$ cat config.mk
export PLATFORM = asap7
export DESIGN_NAME = map_arbiter_flat
export DESIGN_NICKNAME = d
export VERILOG_FILES = /design/src/rtl/map_arbiter_if.sv /design/src/rtl/map_arbiter.sv /design/src/flat_wrapper.sv
export SDC_FILE = /design/constraint.sdc
export NUM_CORES = 1
export LEC_CHECK = 0
export ABC_AREA = 1
export ABC_CLOCK_PERIOD_IN_PS = 340
export BUFFER_PORTS_ARGS = -buffer_cell BUFx4_ASAP7_75t_R
export CORE_ASPECT_RATIO = 1.1
export CORE_MARGIN = 1
export CORE_UTILIZATION = 38
export CORNER = WC
export CTS_CLUSTER_SIZE = 14
export DETAILED_ROUTE_END_ITERATION = 8
export GPL_ROUTABILITY_DRIVEN = 0
export GPL_TIMING_DRIVEN = 0
export HOLD_SLACK_MARGIN = 3.0
export PLACE_DENSITY_LB_ADDON = 0.1
export REMOVE_ABC_BUFFERS = 1
export SLEW_MARGIN = 20
export SYNTH_ARGS = -nofsm -noshare
export SYNTH_HDL_FRONTEND = slang
export SYNTH_SLANG_ARGS = --single-unit
$ cat constraint.sdc
# times in ps, capacitances in fF
create_clock -name clk -period 340 [get_ports clk]
set_clock_uncertainty 15 [all_clocks]
set_input_delay 34 -clock clk [delete_from_list [all_inputs] [get_ports clk]]
set_output_delay 34 -clock clk [all_outputs]
set_load 2 [all_outputs]
$ cat src/rtl/map_arbiter_if.sv
// Purpose: bundles the two lookup requesters, the hold gate and the map_rom port of map_arbiter.
// Latency: wiring only, no logic of its own.
// Backpressure: requesters hold req and address until they see gnt; hold blocks new grants.
//
// Port summary (slave = arbiter side, master = requester/ROM side):
//   t_req/t_row/t_col -> t_gnt, t_valid   tracer lookup channel
//   o_req/o_row/o_col -> o_gnt, o_valid   overlay/debug lookup channel
//   hold                                  suppresses new grants while high
//   rom_row/rom_col -> rom_val            registered address out, combinational cell value back
//   rd_val, busy                          shared lookup result, in-flight indicator
interface map_arbiter_if #(
    parameter int BITS = 2
);
    logic            t_req;
    logic [3:0]      t_row;
    logic [3:0]      t_col;
    logic            t_gnt;
    logic            t_valid;

    logic            o_req;
    logic [3:0]      o_row;
    logic [3:0]      o_col;
    logic            o_gnt;
    logic            o_valid;

    logic            hold;

    logic [3:0]      rom_row;
    logic [3:0]      rom_col;
    logic [BITS-1:0] rom_val;

    logic [BITS-1:0] rd_val;
    logic            busy;

    modport slave (
        input  t_req, t_row, t_col,
        input  o_req, o_row, o_col,
        input  hold,
        input  rom_val,
        output t_gnt, t_valid,
        output o_gnt, o_valid,
        output rom_row, rom_col,
        output rd_val, busy
    );

    modport master (
        output t_req, t_row, t_col,
        output o_req, o_row, o_col,
        output hold,
        output rom_val,
        input  t_gnt, t_valid,
        input  o_gnt, o_valid,
        input  rom_row, rom_col,
        input  rd_val, busy
    );
endinterface

$ cat src/rtl/map_arbiter.sv
// Purpose: round-robin sharing of the single map_rom lookup port between tracer (T) and overlay (O).
// Latency: grant in cycle N, registered address in N+1, valid pulse with rd_val in N+2; 1 lookup/cycle.
// Backpressure: requester holds req until its combinational gnt; hold gates grants, in-flight lookups finish.
//
// Ports: clk, reset_n (async, active-low) plus the slave side of map_arbiter_if
//        (request channels, hold, rom address/value, rd_val, busy).
module map_arbiter #(
    parameter int BITS = 2
) (
    input  logic         clk,
    input  logic         reset_n,
    map_arbiter_if.slave bus
);

    typedef enum logic {
        REQ_T = 1'b0,
        REQ_O = 1'b1
    } req_id_e;

    // Round-robin pointer: the requester granted most recently.
    req_id_e         last_q;
    req_id_e         last_d;

    // Stage 1: address presented to map_rom plus the tag of the lookup it belongs to.
    logic [3:0]      rom_row_q;
    logic [3:0]      rom_row_d;
    logic [3:0]      rom_col_q;
    logic [3:0]      rom_col_d;
    logic            s1_vld_q;
    logic            s1_vld_d;
    req_id_e         s1_id_q;
    req_id_e         s1_id_d;

    // Stage 2: captured cell value and per-requester valid pulses.
    logic [BITS-1:0] rd_val_q;
    logic [BITS-1:0] rd_val_d;
    logic            t_valid_q;
    logic            t_valid_d;
    logic            o_valid_q;
    logic            o_valid_d;

    logic            t_win;
    logic            o_win;

    // Grant decision. This is the only combinational path to outputs:
    // req/hold/last_q -> gnt. On a tie the requester that did not win last time goes.
    always_comb begin : grant_logic
        t_win = 1'b0;
        o_win = 1'b0;
        if (!bus.hold) begin
            if (bus.t_req && bus.o_req) begin
                t_win = (last_q == REQ_O);
                o_win = (last_q == REQ_T);
            end else begin
                t_win = bus.t_req;
                o_win = bus.o_req;
            end
        end
    end

    always_comb begin : next_state
        last_d    = last_q;
        rom_row_d = rom_row_q;
        rom_col_d = rom_col_q;
        s1_id_d   = s1_id_q;
        s1_vld_d  = t_win | o_win;

        if (t_win) begin
            last_d    = REQ_T;
            rom_row_d = bus.t_row;
            rom_col_d = bus.t_col;
            s1_id_d   = REQ_T;
        end else if (o_win) begin
            last_d    = REQ_O;
            rom_row_d = bus.o_row;
            rom_col_d = bus.o_col;
            s1_id_d   = REQ_O;
        end

        // rom_val is settled one cycle after the address register changed, so it
        // is captured here; rd_val keeps the last result when nothing is in flight.
        rd_val_d  = s1_vld_q ? bus.rom_val : rd_val_q;
        t_valid_d = s1_vld_q & (s1_id_q == REQ_T);
        o_valid_d = s1_vld_q & (s1_id_q == REQ_O);
    end

    // Reset discards anything in flight; last_q starts at O so T wins the first tie.
    always_ff @(posedge clk or negedge reset_n) begin
        if (!reset_n) begin
            last_q    <= REQ_O;
            rom_row_q <= 4'd0;
            rom_col_q <= 4'd0;
            s1_vld_q  <= 1'b0;
            s1_id_q   <= REQ_T;
            rd_val_q  <= '0;
            t_valid_q <= 1'b0;
            o_valid_q <= 1'b0;
        end else begin
            last_q    <= last_d;
            rom_row_q <= rom_row_d;
            rom_col_q <= rom_col_d;
            s1_vld_q  <= s1_vld_d;
            s1_id_q   <= s1_id_d;
            rd_val_q  <= rd_val_d;
            t_valid_q <= t_valid_d;
            o_valid_q <= o_valid_d;
        end
    end

    assign bus.t_gnt   = t_win;
    assign bus.o_gnt   = o_win;
    assign bus.rom_row = rom_row_q;
    assign bus.rom_col = rom_col_q;
    assign bus.rd_val  = rd_val_q;
    assign bus.t_valid = t_valid_q;
    assign bus.o_valid = o_valid_q;
    assign bus.busy    = s1_vld_q | t_valid_q | o_valid_q;

    // Structural guarantees of the arbiter.
    a_one_grant: assert property (@(posedge clk) disable iff (!reset_n)
        !(t_win && o_win));
    a_gnt_needs_req: assert property (@(posedge clk) disable iff (!reset_n)
        (!t_win || bus.t_req) && (!o_win || bus.o_req));
    a_hold_blocks: assert property (@(posedge clk) disable iff (!reset_n)
        bus.hold |-> !(t_win || o_win));

endmodule

$ cat src/flat_wrapper.sv
// flat-port wrapper written by rule: the top's interface ports become plain ports
module map_arbiter_flat 
#(
    parameter int BITS = 2
)
  (clk, reset_n, bus_t_req, bus_t_row, bus_t_col, bus_o_req, bus_o_row, bus_o_col, bus_hold, bus_rom_val, bus_t_gnt, bus_t_valid, bus_o_gnt, bus_o_valid, bus_rom_row, bus_rom_col, bus_rd_val, bus_busy);
  map_arbiter_if #(.BITS(BITS)) bus_i ();
  input  logic clk;
  input  logic reset_n;
  input wire logic [$bits(bus_i.t_req)-1:0] bus_t_req;
  input wire logic [$bits(bus_i.t_row)-1:0] bus_t_row;
  input wire logic [$bits(bus_i.t_col)-1:0] bus_t_col;
  input wire logic [$bits(bus_i.o_req)-1:0] bus_o_req;
  input wire logic [$bits(bus_i.o_row)-1:0] bus_o_row;
  input wire logic [$bits(bus_i.o_col)-1:0] bus_o_col;
  input wire logic [$bits(bus_i.hold)-1:0] bus_hold;
  input wire logic [$bits(bus_i.rom_val)-1:0] bus_rom_val;
  output wire logic [$bits(bus_i.t_gnt)-1:0] bus_t_gnt;
  output wire logic [$bits(bus_i.t_valid)-1:0] bus_t_valid;
  output wire logic [$bits(bus_i.o_gnt)-1:0] bus_o_gnt;
  output wire logic [$bits(bus_i.o_valid)-1:0] bus_o_valid;
  output wire logic [$bits(bus_i.rom_row)-1:0] bus_rom_row;
  output wire logic [$bits(bus_i.rom_col)-1:0] bus_rom_col;
  output wire logic [$bits(bus_i.rd_val)-1:0] bus_rd_val;
  output wire logic [$bits(bus_i.busy)-1:0] bus_busy;
  assign bus_i.t_req = bus_t_req;
  assign bus_i.t_row = bus_t_row;
  assign bus_i.t_col = bus_t_col;
  assign bus_i.o_req = bus_o_req;
  assign bus_i.o_row = bus_o_row;
  assign bus_i.o_col = bus_o_col;
  assign bus_i.hold = bus_hold;
  assign bus_i.rom_val = bus_rom_val;
  assign bus_t_gnt = bus_i.t_gnt;
  assign bus_t_valid = bus_i.t_valid;
  assign bus_o_gnt = bus_i.o_gnt;
  assign bus_o_valid = bus_i.o_valid;
  assign bus_rom_row = bus_i.rom_row;
  assign bus_rom_col = bus_i.rom_col;
  assign bus_rd_val = bus_i.rd_val;
  assign bus_busy = bus_i.busy;
  map_arbiter #(.BITS(BITS)) u_core (.clk(clk), .reset_n(reset_n), .bus(bus_i));
endmodule
==> results of run 1 <==
## layout by cell type (no fill, tap or decap)
cell	Yosys	routed
OR3x1	1	1
AND2x2	2	2
BUFx4	0	35
OAI21x1	18	18
AO21x2	0	1
NAND2x2	0	1
INVx3	1	1
NOR2x2	1	1
INVx1	23	21
AND3x1	8	8
NOR2x1	4	4
BUFx6f	0	2
BUFx3	0	1
DFFASRHQNx1	15	15
AO21x1	3	2
BUFx2	0	21
INVx2	1	3
NAND2x1	11	10
OA21x2	1	1
TIEHIx1	1	15
BUFx10	0	1
## final cells by class
type,count,area [um2]
Clock buffer,4,0.4228
Fill cell,182,10.63
Inverter,25,1.166
Multi-Input combinational cell,49,4.957
Sequential cell,15,5.686
Tap cell,42,1.225
Tie cell,15,0.6561
Timing Repair Buffer,56,5.263
## metrics by stage
step                instance area [um2]  std cells
global placement                  17.36        183
CTS                               19.10        203
detailed placement                17.36        183
floorplan                         12.36        104
global route                      19.38        206
finish                            19.38        206
## worst max-delay path, stage by stage, from the launching register on
cell	delay, ps
DFFASRHQNx1	119
NAND2x2	27
AO21x2	39
INVx2	12
BUFx6f	25
## what timing repair did
action	CTS	global route
endpoints found under the hold margin	27	0
pin swaps	3	3
cloned	0	0
setup buffers	3	3
setup endpoints to repair	3	3
gates resized for setup	6	3
hold buffers	13	0
## kinds of logic after synthesis
family                 after synthesis  share of synthesized area, %
AOI/OAI and AO/OA                   22                         20.51
and+or+nand+nor                     27                         20.15
other                                1                        0.3641
buffers and inverters               26                         11.65
DFF                                 15                         47.33
## registers in the layout (all words and copies together), names as in the netlist
register,cells
u_core.bus.o_valid,1
u_core.bus.rd_val,2
u_core.bus.rom_col,4
u_core.bus.rom_row,4
u_core.bus.t_valid,1
u_core.last_q,1
u_core.s1_id_q,1
u_core.s1_vld_q,1
## power groups by stage
| stage | logic, mW | clock network [mW] | registers (mW) |
|---|---|---|---|
| CTS | 0.0417 | 0.0305 | 0.0415 |
| finish | 0.0421 | 0.0299 | 0.0415 |
| global placement | 0.0378 | 0 | 0.0424 |
| floorplan | 0.0209 | 0 | 0.0421 |
| global route | 0.0443 | 0.0315 | 0.0418 |
| detailed placement | 0.0381 | 0 | 0.0424 |
## metal layers
| metal | vias up | wire, um | GRT usage [%] | share of wire, % |
|---|---|---|---|---|
| M7 | - | 0 | 0 | 0 |
| M6 | 0 | 0 | 0 | 0 |
| M5 | 0 | 16 | 2.717 | 6.7 |
| M4 | 21 | 26 | 2.537 | 11 |
| M3 | 56 | 118 | 12.07 | 49 |
| M2 | 508 | 78 | 10.94 | 33 |
| M1 | 407 | - | - | - |
## how the worst min path moves through the flow
stage	start	endpoint	cells past startpoint
floorplan	reset_n	u_core.last_q	0
global placement	reset_n	u_core.bus.rom_col[0]	1
detailed placement	reset_n	u_core.bus.rom_col[0]	1
CTS	reset_n	u_core.bus.rd_val[1]	3
global route	bus_rom_val[0]	u_core.bus.rd_val[0]	3
finish	reset_n	u_core.bus.rom_row[1]	3
## synthesized netlist by cell type
master	n	area share (%)
OAI21x1	18	17
NAND2x1	11	8.0
AND3x1	8	5.8
INVx1	23	8.4
BUFx12f	1	2.2
AND2x2	2	1.5
OA21x2	1	0.85
AO21x1	3	2.2
NOR2x1	4	2.9
DFFASRHQNx1	15	47
INVx3	1	0.61
OR3x1	1	0.73
TIEHIx1	1	0.36
NOR2x2	1	1.2
INVx2	1	0.49
==> summary.md, run 1 <==
| Metric | Value |
|---|---|
| Initial DRC Count | 6 |
| Hold WS | 10.63 ps |
| Core Box Area | 30.01 um2 |
| Share of post-route cells with drive strength above 1 | 42.68% |
| Crit path DAT | 286 ps |
| Clock tree buffer depth | 2 |
| Die H | 7.897 um |
| Sw Ratio | 31.50% |
| FP Rows | 21 |
| Pre-CTS setup slack | -2.265 ps |
| DIE AREA | 58.13 um2 |
| Run status | finished, final reports clean |
| IO buf count | 37 |
| Comb pwr share | 37.1% |
| Sequential share of power | 36.6% |
| IO Pins | 38 |
| Sink Count | 15 |
| GR Overflow Total | 0 |
| Max Freq | 2.987 GHz |
| Detailed Place HPWL | 184.6 um |
| GR Util All Layers | 5.766% |
| DRC viols | 0 |
| Number of global-route vias before repair | 1052 |
| HP Class | primary input to async pin |
| YS warnings | 1 |
| Routed vias | 992 |
| Final Max Slew Viols | 0 |
| Critical path class | flip-flop to primary output |
| Avg Cell Area, Syn | 0.1320 um2 |
| Area Growth Syn to Fin | 61.29% |
| Internal Power | 77.54 uW |
| Pwr Density | 5857 nW/um2 |
| Worst r2r src | u_core.last_q |
| Min Tclk post-route | 334.8 ps |
| Detail-routed via count per cell | 4.816 |
| FF-to-FF setup slack | 18 ps |
| Hold Fails Final Rpt | 0 |
| Pre-antenna DRT Iters | 2 |
| Routed Antenna Nets | 0 |
| Nets | 188 |
| H-Tree Level Count | 1 |
| Sequential area share after synthesis | 47.33% |
| Sw power | 35.75 uW |
| Worst setup path startpoint | u_core.last_q |
| Mapped Cells | 91 |
| Post-synth cell types | 15 |
| CTS Buf Count | 3 |
| Initial Util | 40.04% |
| RSZ-0062 raised after global routing | true |
| Die span in x | 7.361 um |
| First-pass GRT wire length | 413 um |
| Crit. End Element | primary output |
| Max rail drop VDD | 3965 uV |
| CP required | 291 ps |
| Slew headroom | 63.09% |
| Critical path launch point type | flip-flop |
| Clk pwr share | 26.4% |
| P_leak | 195.1 nW |
| Path depth of the worst reg2reg path | 5 |
| Pin count of the biggest net entering global routing | 16 |
| Synthesized area | 12.01 um2 |
| Setup crit end | bus_o_gnt |
| Clock transition at path regs | 43 ps |
| Crit path max fanout | 3 |
| Setup TNS | 0 ps |
| CTS tree | done |
| Root Driver | BUFx2 |
| Antenna cells | 0 |
| Number of synthesized register bits | 15 |
| Tightest Pin Transition | 118.1 ps |
| Util after Layout | 64.58% |
| Tot Pwr | 113.5 uW |
| Final period util | 98.48% |
| Total wire length | 240 um |
| Worst reg2reg path endpoint | u_core.bus.rom_col[0] |
| Setup violations, final | 0 |
| Clk Latency, worst-skew pair | 63 ps |
| Post-DR wirelength/cell | 1.165 um |
| Final worst setup slack | 5.169 ps |
| Max cap viols | 0 |
(Power assumes the default switching activity.)
==> inputs of run 2 (changes only) <==
Settings changed: CTS_BUF_LIST from default to BUFx8_ASAP7_75t_R.
==> run 2 against run 1 <==
- hold slack got worse by 7.0 ps
- non-clock buffer count decreased by 11
- sequential share of layout area increased by 1.1 points
- fmax increased by 1.3%
- design area decreased by 3.8%
- core utilization decreased by 2.4 points
- register-to-register slack about the same
- critical path type unchanged
- clock-buffer cell count decreased by 1
- combinational power decreased by 5.0%
==> summary.md, run 2 (synthesis results as in run 1) <==
| Metric | Value |
|---|---|
| Commonest non-fill, non-tap cell in the layout | BUFx4 |
| Clk pwr share | 31.6% |
| Sw Ratio | 29.95% |
| Area of the multi-input gates | 4.957 um2 |
| GR Util All Layers | 5.623% |
| Die span in x | 7.361 um |
| Critical Path Max Stage Delay | 110 ps |
| Pin count of the biggest net entering global routing | 16 |
| Setup violations, final | 0 |
| Max rail drop VDD | 4044 uV |
| DRC viols | 0 |
| Number of global-route vias before repair | 1014 |
| FP Rows | 21 |
| Routed vias | 946 |
| Clock transition at path regs | 19 ps |
| Cell Area, Placed | 17.36 um2 |
| Crit. End Element | primary output |
| IO buf count | 37 |
| Filler instances | 183 |
| M4 WL | 28 um |
| CTS tree | done |
| Routed M2 length | 75 um |
| Hold Startpoint | bus_o_row[0] |
| Antenna cells | 0 |
| Final instance area | 18.65 um2 |
| Initial Util | 40.04% |
| Internal Power | 83.57 uW |
| Critical path class | flip-flop to primary output |
| Hold Fails Final Rpt | 0 |
| Cells along the critical path | NAND2x2, AO21x2, INVx2, BUFx4f |
| CTS Buf Count | 3 |
| Sink Count | 15 |
| Pre-CTS setup slack | -2.265 ps |
| Worst reg2reg path endpoint | u_core.bus.rom_col[0] |
| Detail-routed via count per cell | 4.851 |
| Comb pwr share | 33.5% |
| Hold Crit Endpoint | u_core.bus.rom_row[0] |
| Slew headroom | 63.03% |
| P_leak | 184.0 nW |
| H-Tree Level Count | 1 |
| Most frequent cells in the layout | BUFx4, INVx1, OAI21x1 |
| GR Overflow Total | 0 |
| First-pass GRT wire length | 402 um |
| CP required | 291 ps |
| Slowest cell on crit path | DFFASRHQNx1 |
| Pre-antenna DRT Iters | 2 |
| Worst r2r src | u_core.last_q |
| Sequential share of power | 35.0% |
| Hold path depth | 3 |
| Die H | 7.897 um |
| Sequential Area | 5.686 um2 |
| Share of post-route cells with drive strength above 1 | 38.56% |
| Total wire length | 234 um |
| Max cap viols | 0 |
| Critical path launch point type | flip-flop |
| Path depth of the worst reg2reg path | 5 |
| Run status | finished, final reports clean |
| Clock tree buffer depth | 2 |
| Crit path max fanout | 3 |
| Post-DR wirelength/cell | 1.200 um |
| Clk Latency, worst-skew pair | 61 ps |
| HP Class | primary input to flip-flop |
| Detailed Place HPWL | 184.6 um |
| DIE AREA | 58.13 um2 |
| Final worst setup slack | 9.475 ps |
| Area Growth Syn to Fin | 55.22% |
| Pwr Density | 6412 nW/um2 |
| M3 wire length | 111 um |
| Crit path DAT | 282 ps |
| Final Max Slew Viols | 0 |
| Max Freq | 3.025 GHz |
| Nets | 177 |
| Final period util | 97.21% |
| FF-to-FF setup slack | 17 ps |
| Min Tclk post-route | 330.5 ps |
| Tightest Pin Transition | 118.3 ps |
| Core Box Area | 30.01 um2 |
| IO Pins | 38 |
| RSZ-0062 raised after global routing | false |
| Worst setup path startpoint | u_core.last_q |
| Initial DRC Count | 1 |
| Routed Antenna Nets | 0 |
| Sw power | 35.82 uW |
| Tot Pwr | 119.6 uW |
| Root Driver | BUFx8 |
[run 2: layout make-up]
| class | instances | share of cell area, % |
|---|---|---|
| clock buffer | 3 | 2.815 |
| clock inverter | 1 | 0.3127 |
| inverter | 25 | 6.255 |
| multi-input combinational | 49 | 26.58 |
| sequential | 15 | 30.49 |
| tap | 42 | 6.568 |
| tie | 15 | 3.518 |
| timing repair buffer | 45 | 23.46 |
[run 2: repair_timing]
item | in CTS | in global routing
hold endpoints to repair | 17 | 0
setup buffers | 3 | 1
setup endpoints to repair | 2 | 2
gates resized for setup | 4 | 1
hold buffers | 4 | 0
pin swaps | 3 | 1
[run 2: metal layers]
| layer | share of wire [%] | GRT usage, % |
|---|---|---|
| M2 | 32 | 10.52 |
| M3 | 47 | 11.34 |
| M4 | 12 | 2.761 |
| M5 | 8.5 | 3.094 |
| M6 | 0 | 0 |
| M7 | 0 | 0 |
[run 2: worst max-delay path, delay by kind of cell, from the launching register on]
family / cells / cell delay [ps]
AO/OA/AOI/OAI: 1 / 40
buffers and inverters: 2 / 39
flip-flops: 1 / 110
AND/OR/NAND/NOR: 1 / 31
[run 2: power by group through the flow]
stage          registers [mW]  clock network [mW]  logic [mW]
2_1_floorplan          0.0421                   0      0.0209
3_3_place_gp           0.0424                   0      0.0378
3_5_place_dp           0.0424                   0      0.0381
4_1_cts                0.0418              0.0388      0.0402
5_1_grt                0.0421              0.0397      0.0422
6_report               0.0418              0.0378      0.0400
[run 2: stage by stage]
stage | utilization, % | std cells | TNS [ps] | hold slack, ps
5_1_grt | 62.15 | 195 | 0 | 3.951
4_1_cts | 61.86 | 194 | 0 | 3.106
3_5_place_dp | 57.87 | 183 | -2.265 | 32.26
3_3_place_gp | 57.87 | 183 | -3.304 | 31.69
6_report | 62.15 | 195 | 0 | 3.630
2_1_floorplan | - | 104 | 0 | -23.84
[run 2: worst max-delay path by stage]
| stage | to | slack (ps) | cells after the start |
|---|---|---|---|
| floorplan | bus_o_gnt | 51 | 3 |
| global placement | bus_o_gnt | -3 | 4 |
| detailed placement | bus_o_gnt | -2 | 4 |
| CTS | bus_o_gnt | 1 | 4 |
| global route | bus_o_gnt | 3 | 4 |
| finish | bus_o_gnt | 9 | 4 |
==> inputs of run 3 (changes only) <==
Settings changed: HOLD_SLACK_MARGIN 3.0 to 15.0.
==> run 3 against run 2 <==
- register-to-register slack about the same
- fmax about the same
- sequential cell count unchanged
- hold slack improved by 16 ps
- combinational power increased by 3%
- core utilization increased by 2.2 points
- non-clock buffer count increased by 9
- final cell count increased by 4.6%
- routed wire length increased by 1.7%
- highest routed layer unchanged
==> summary.md, run 3 (synthesis results as in run 1) <==
| Metric | Value |
|---|---|
| Run status | finished, final reports clean |
| Slew headroom | 63.07% |
| Pre-CTS setup slack | -2.265 ps |
| Area Growth Syn to Fin | 60.68% |
| Tightest Pin Transition | 118.2 ps |
| Filler instances | 177 |
| P_leak | 192.5 nW |
| Detail-routed via count per cell | 4.819 |
| FF-to-FF setup slack | 16 ps |
| Critical path class | flip-flop to primary output |
| Antenna cells | 0 |
| Final worst setup slack | 9.292 ps |
| Most frequent cells in the layout | BUFx4, INVx1, OAI21x1 |
| HP Class | primary input to async pin |
| CTS tree | done |
| Setup TNS | 0 ps |
| Initial Util | 40.04% |
| CTS Buf Count | 3 |
| Min Tclk post-route | 330.7 ps |
| Commonest non-fill, non-tap cell in the layout | BUFx4 |
| Final period util | 97.27% |
| Detailed Place HPWL | 184.6 um |
| Total wire length | 238 um |
| Pwr Density | 6266 nW/um2 |
| Clock transition at path regs | 19 ps |
| Util after Layout | 64.33% |
| Max rail drop VDD | 4057 uV |
| Routed vias | 983 |
| Tot Pwr | 121.0 uW |
| RSZ-0062 raised after global routing | false |
| Pre-antenna DRT Iters | 2 |
| Sink Count | 15 |
| Die span in x | 7.361 um |
| GR Util All Layers | 5.818% |
| Number of global-route vias before repair | 1056 |
| Clock tree buffer depth | 2 |
| IO Pins | 38 |
| DRC viols | 0 |
| Hold WS | 19.68 ps |
| Max cap viols | 0 |
| Crit. End Element | primary output |
| Clk Latency, worst-skew pair | 61 ps |
| Die H | 7.897 um |
| FP Rows | 21 |
| H-Tree Level Count | 1 |
| Setup violations, final | 0 |
| Pin count of the biggest net entering global routing | 16 |
| Final Max Slew Viols | 0 |
| IO buf count | 37 |
| Max Freq | 3.024 GHz |
| Root Driver | BUFx8 |
| Share of post-route cells with drive strength above 1 | 41.98% |
| GR Overflow Total | 0 |
| Hold Fails Final Rpt | 0 |
| Crit path DAT | 282 ps |
| CP required | 291 ps |
| Critical path launch point type | flip-flop |
| Crit path max fanout | 3 |
| DIE AREA | 58.13 um2 |
| Core Box Area | 30.01 um2 |
| First-pass GRT wire length | 418 um |
| Nets | 186 |
| Post-DR wirelength/cell | 1.167 um |
| Routed Antenna Nets | 0 |
| Initial DRC Count | 1 |
-- run 3: cell count changes in the layout (fill, tap and decap cells not counted), sizes merged --
cell  delta
BUF      +9
-- run 3: area by class of cell --
type | instances | area (um2) | share of cell area, %
clock inverters | 1 | 0.05832 | 0.3021
flip-flops and latches | 15 | 5.686 | 29.46
repair buffers | 54 | 5.030 | 26.06
multi-input cells | 49 | 4.957 | 25.68
inverters | 25 | 1.166 | 6.042
clock buffers | 3 | 0.5249 | 2.719
tie cells | 15 | 0.6561 | 3.399
well taps | 42 | 1.225 | 6.344
-- run 3: path summary, 6_finish.rpt --
kind | start | endpoint | cells past startpoint
max | u_core.last_q | bus_o_gnt | 4
min | reset_n | u_core.bus.rom_col[0] | 3
max reg2reg | u_core.last_q | u_core.bus.rom_col[0] | 5
min reg2reg | u_core.s1_id_q | u_core.s1_id_q | 1
max in group asynchronous | reset_n | u_core.last_q | 3
min in group clk | bus_rom_val[0] | u_core.bus.rd_val[0] | 3
-- run 3: per-stage QoR --
step	instance area [um2]	instances
floorplan	12.36	104
global placement	17.36	183
detailed placement	17.36	183
CTS	19.22	203
global route	19.30	204
finish	19.30	204
-- run 3: timing repair --
item | CTS | global route
setup buffers | 3 | 1
cloned | 0 | 0
endpoints found under the setup margin | 2 | 2
hold buffers | 13 | 0
gates resized for setup | 4 | 1
pin swaps | 3 | 1
hold endpoints to repair | 27 | 0
-- run 3: report_power, final --
group	switching, mW	internal (mW)	total [mW]	leakage, nW
registers	0.00253	0.0392	0.0418	35.0
logic	0.0199	0.0214	0.0414	147
clock network	0.0138	0.0240	0.0378	10.6
total	0.0362	0.0846	0.121	192
-- run 3: worst max-delay path, stage by stage (launching register included) --
cell and delay [ps]:
DFFASRHQNx1 110, NAND2x2 31, AO21x2 40, INVx2 12, BUFx4f 27
-- run 3: per-layer routing --
layer  wire length [um]  GRT usage (%)  vias to the layer above
M7                    0              0                        -
M2                   77          11.00                      494
M6                    0              0                        0
M5                   19          2.943                        0
M1                    -              -                      403
M3                  115          12.07                       62
M4                   27          2.537                       24
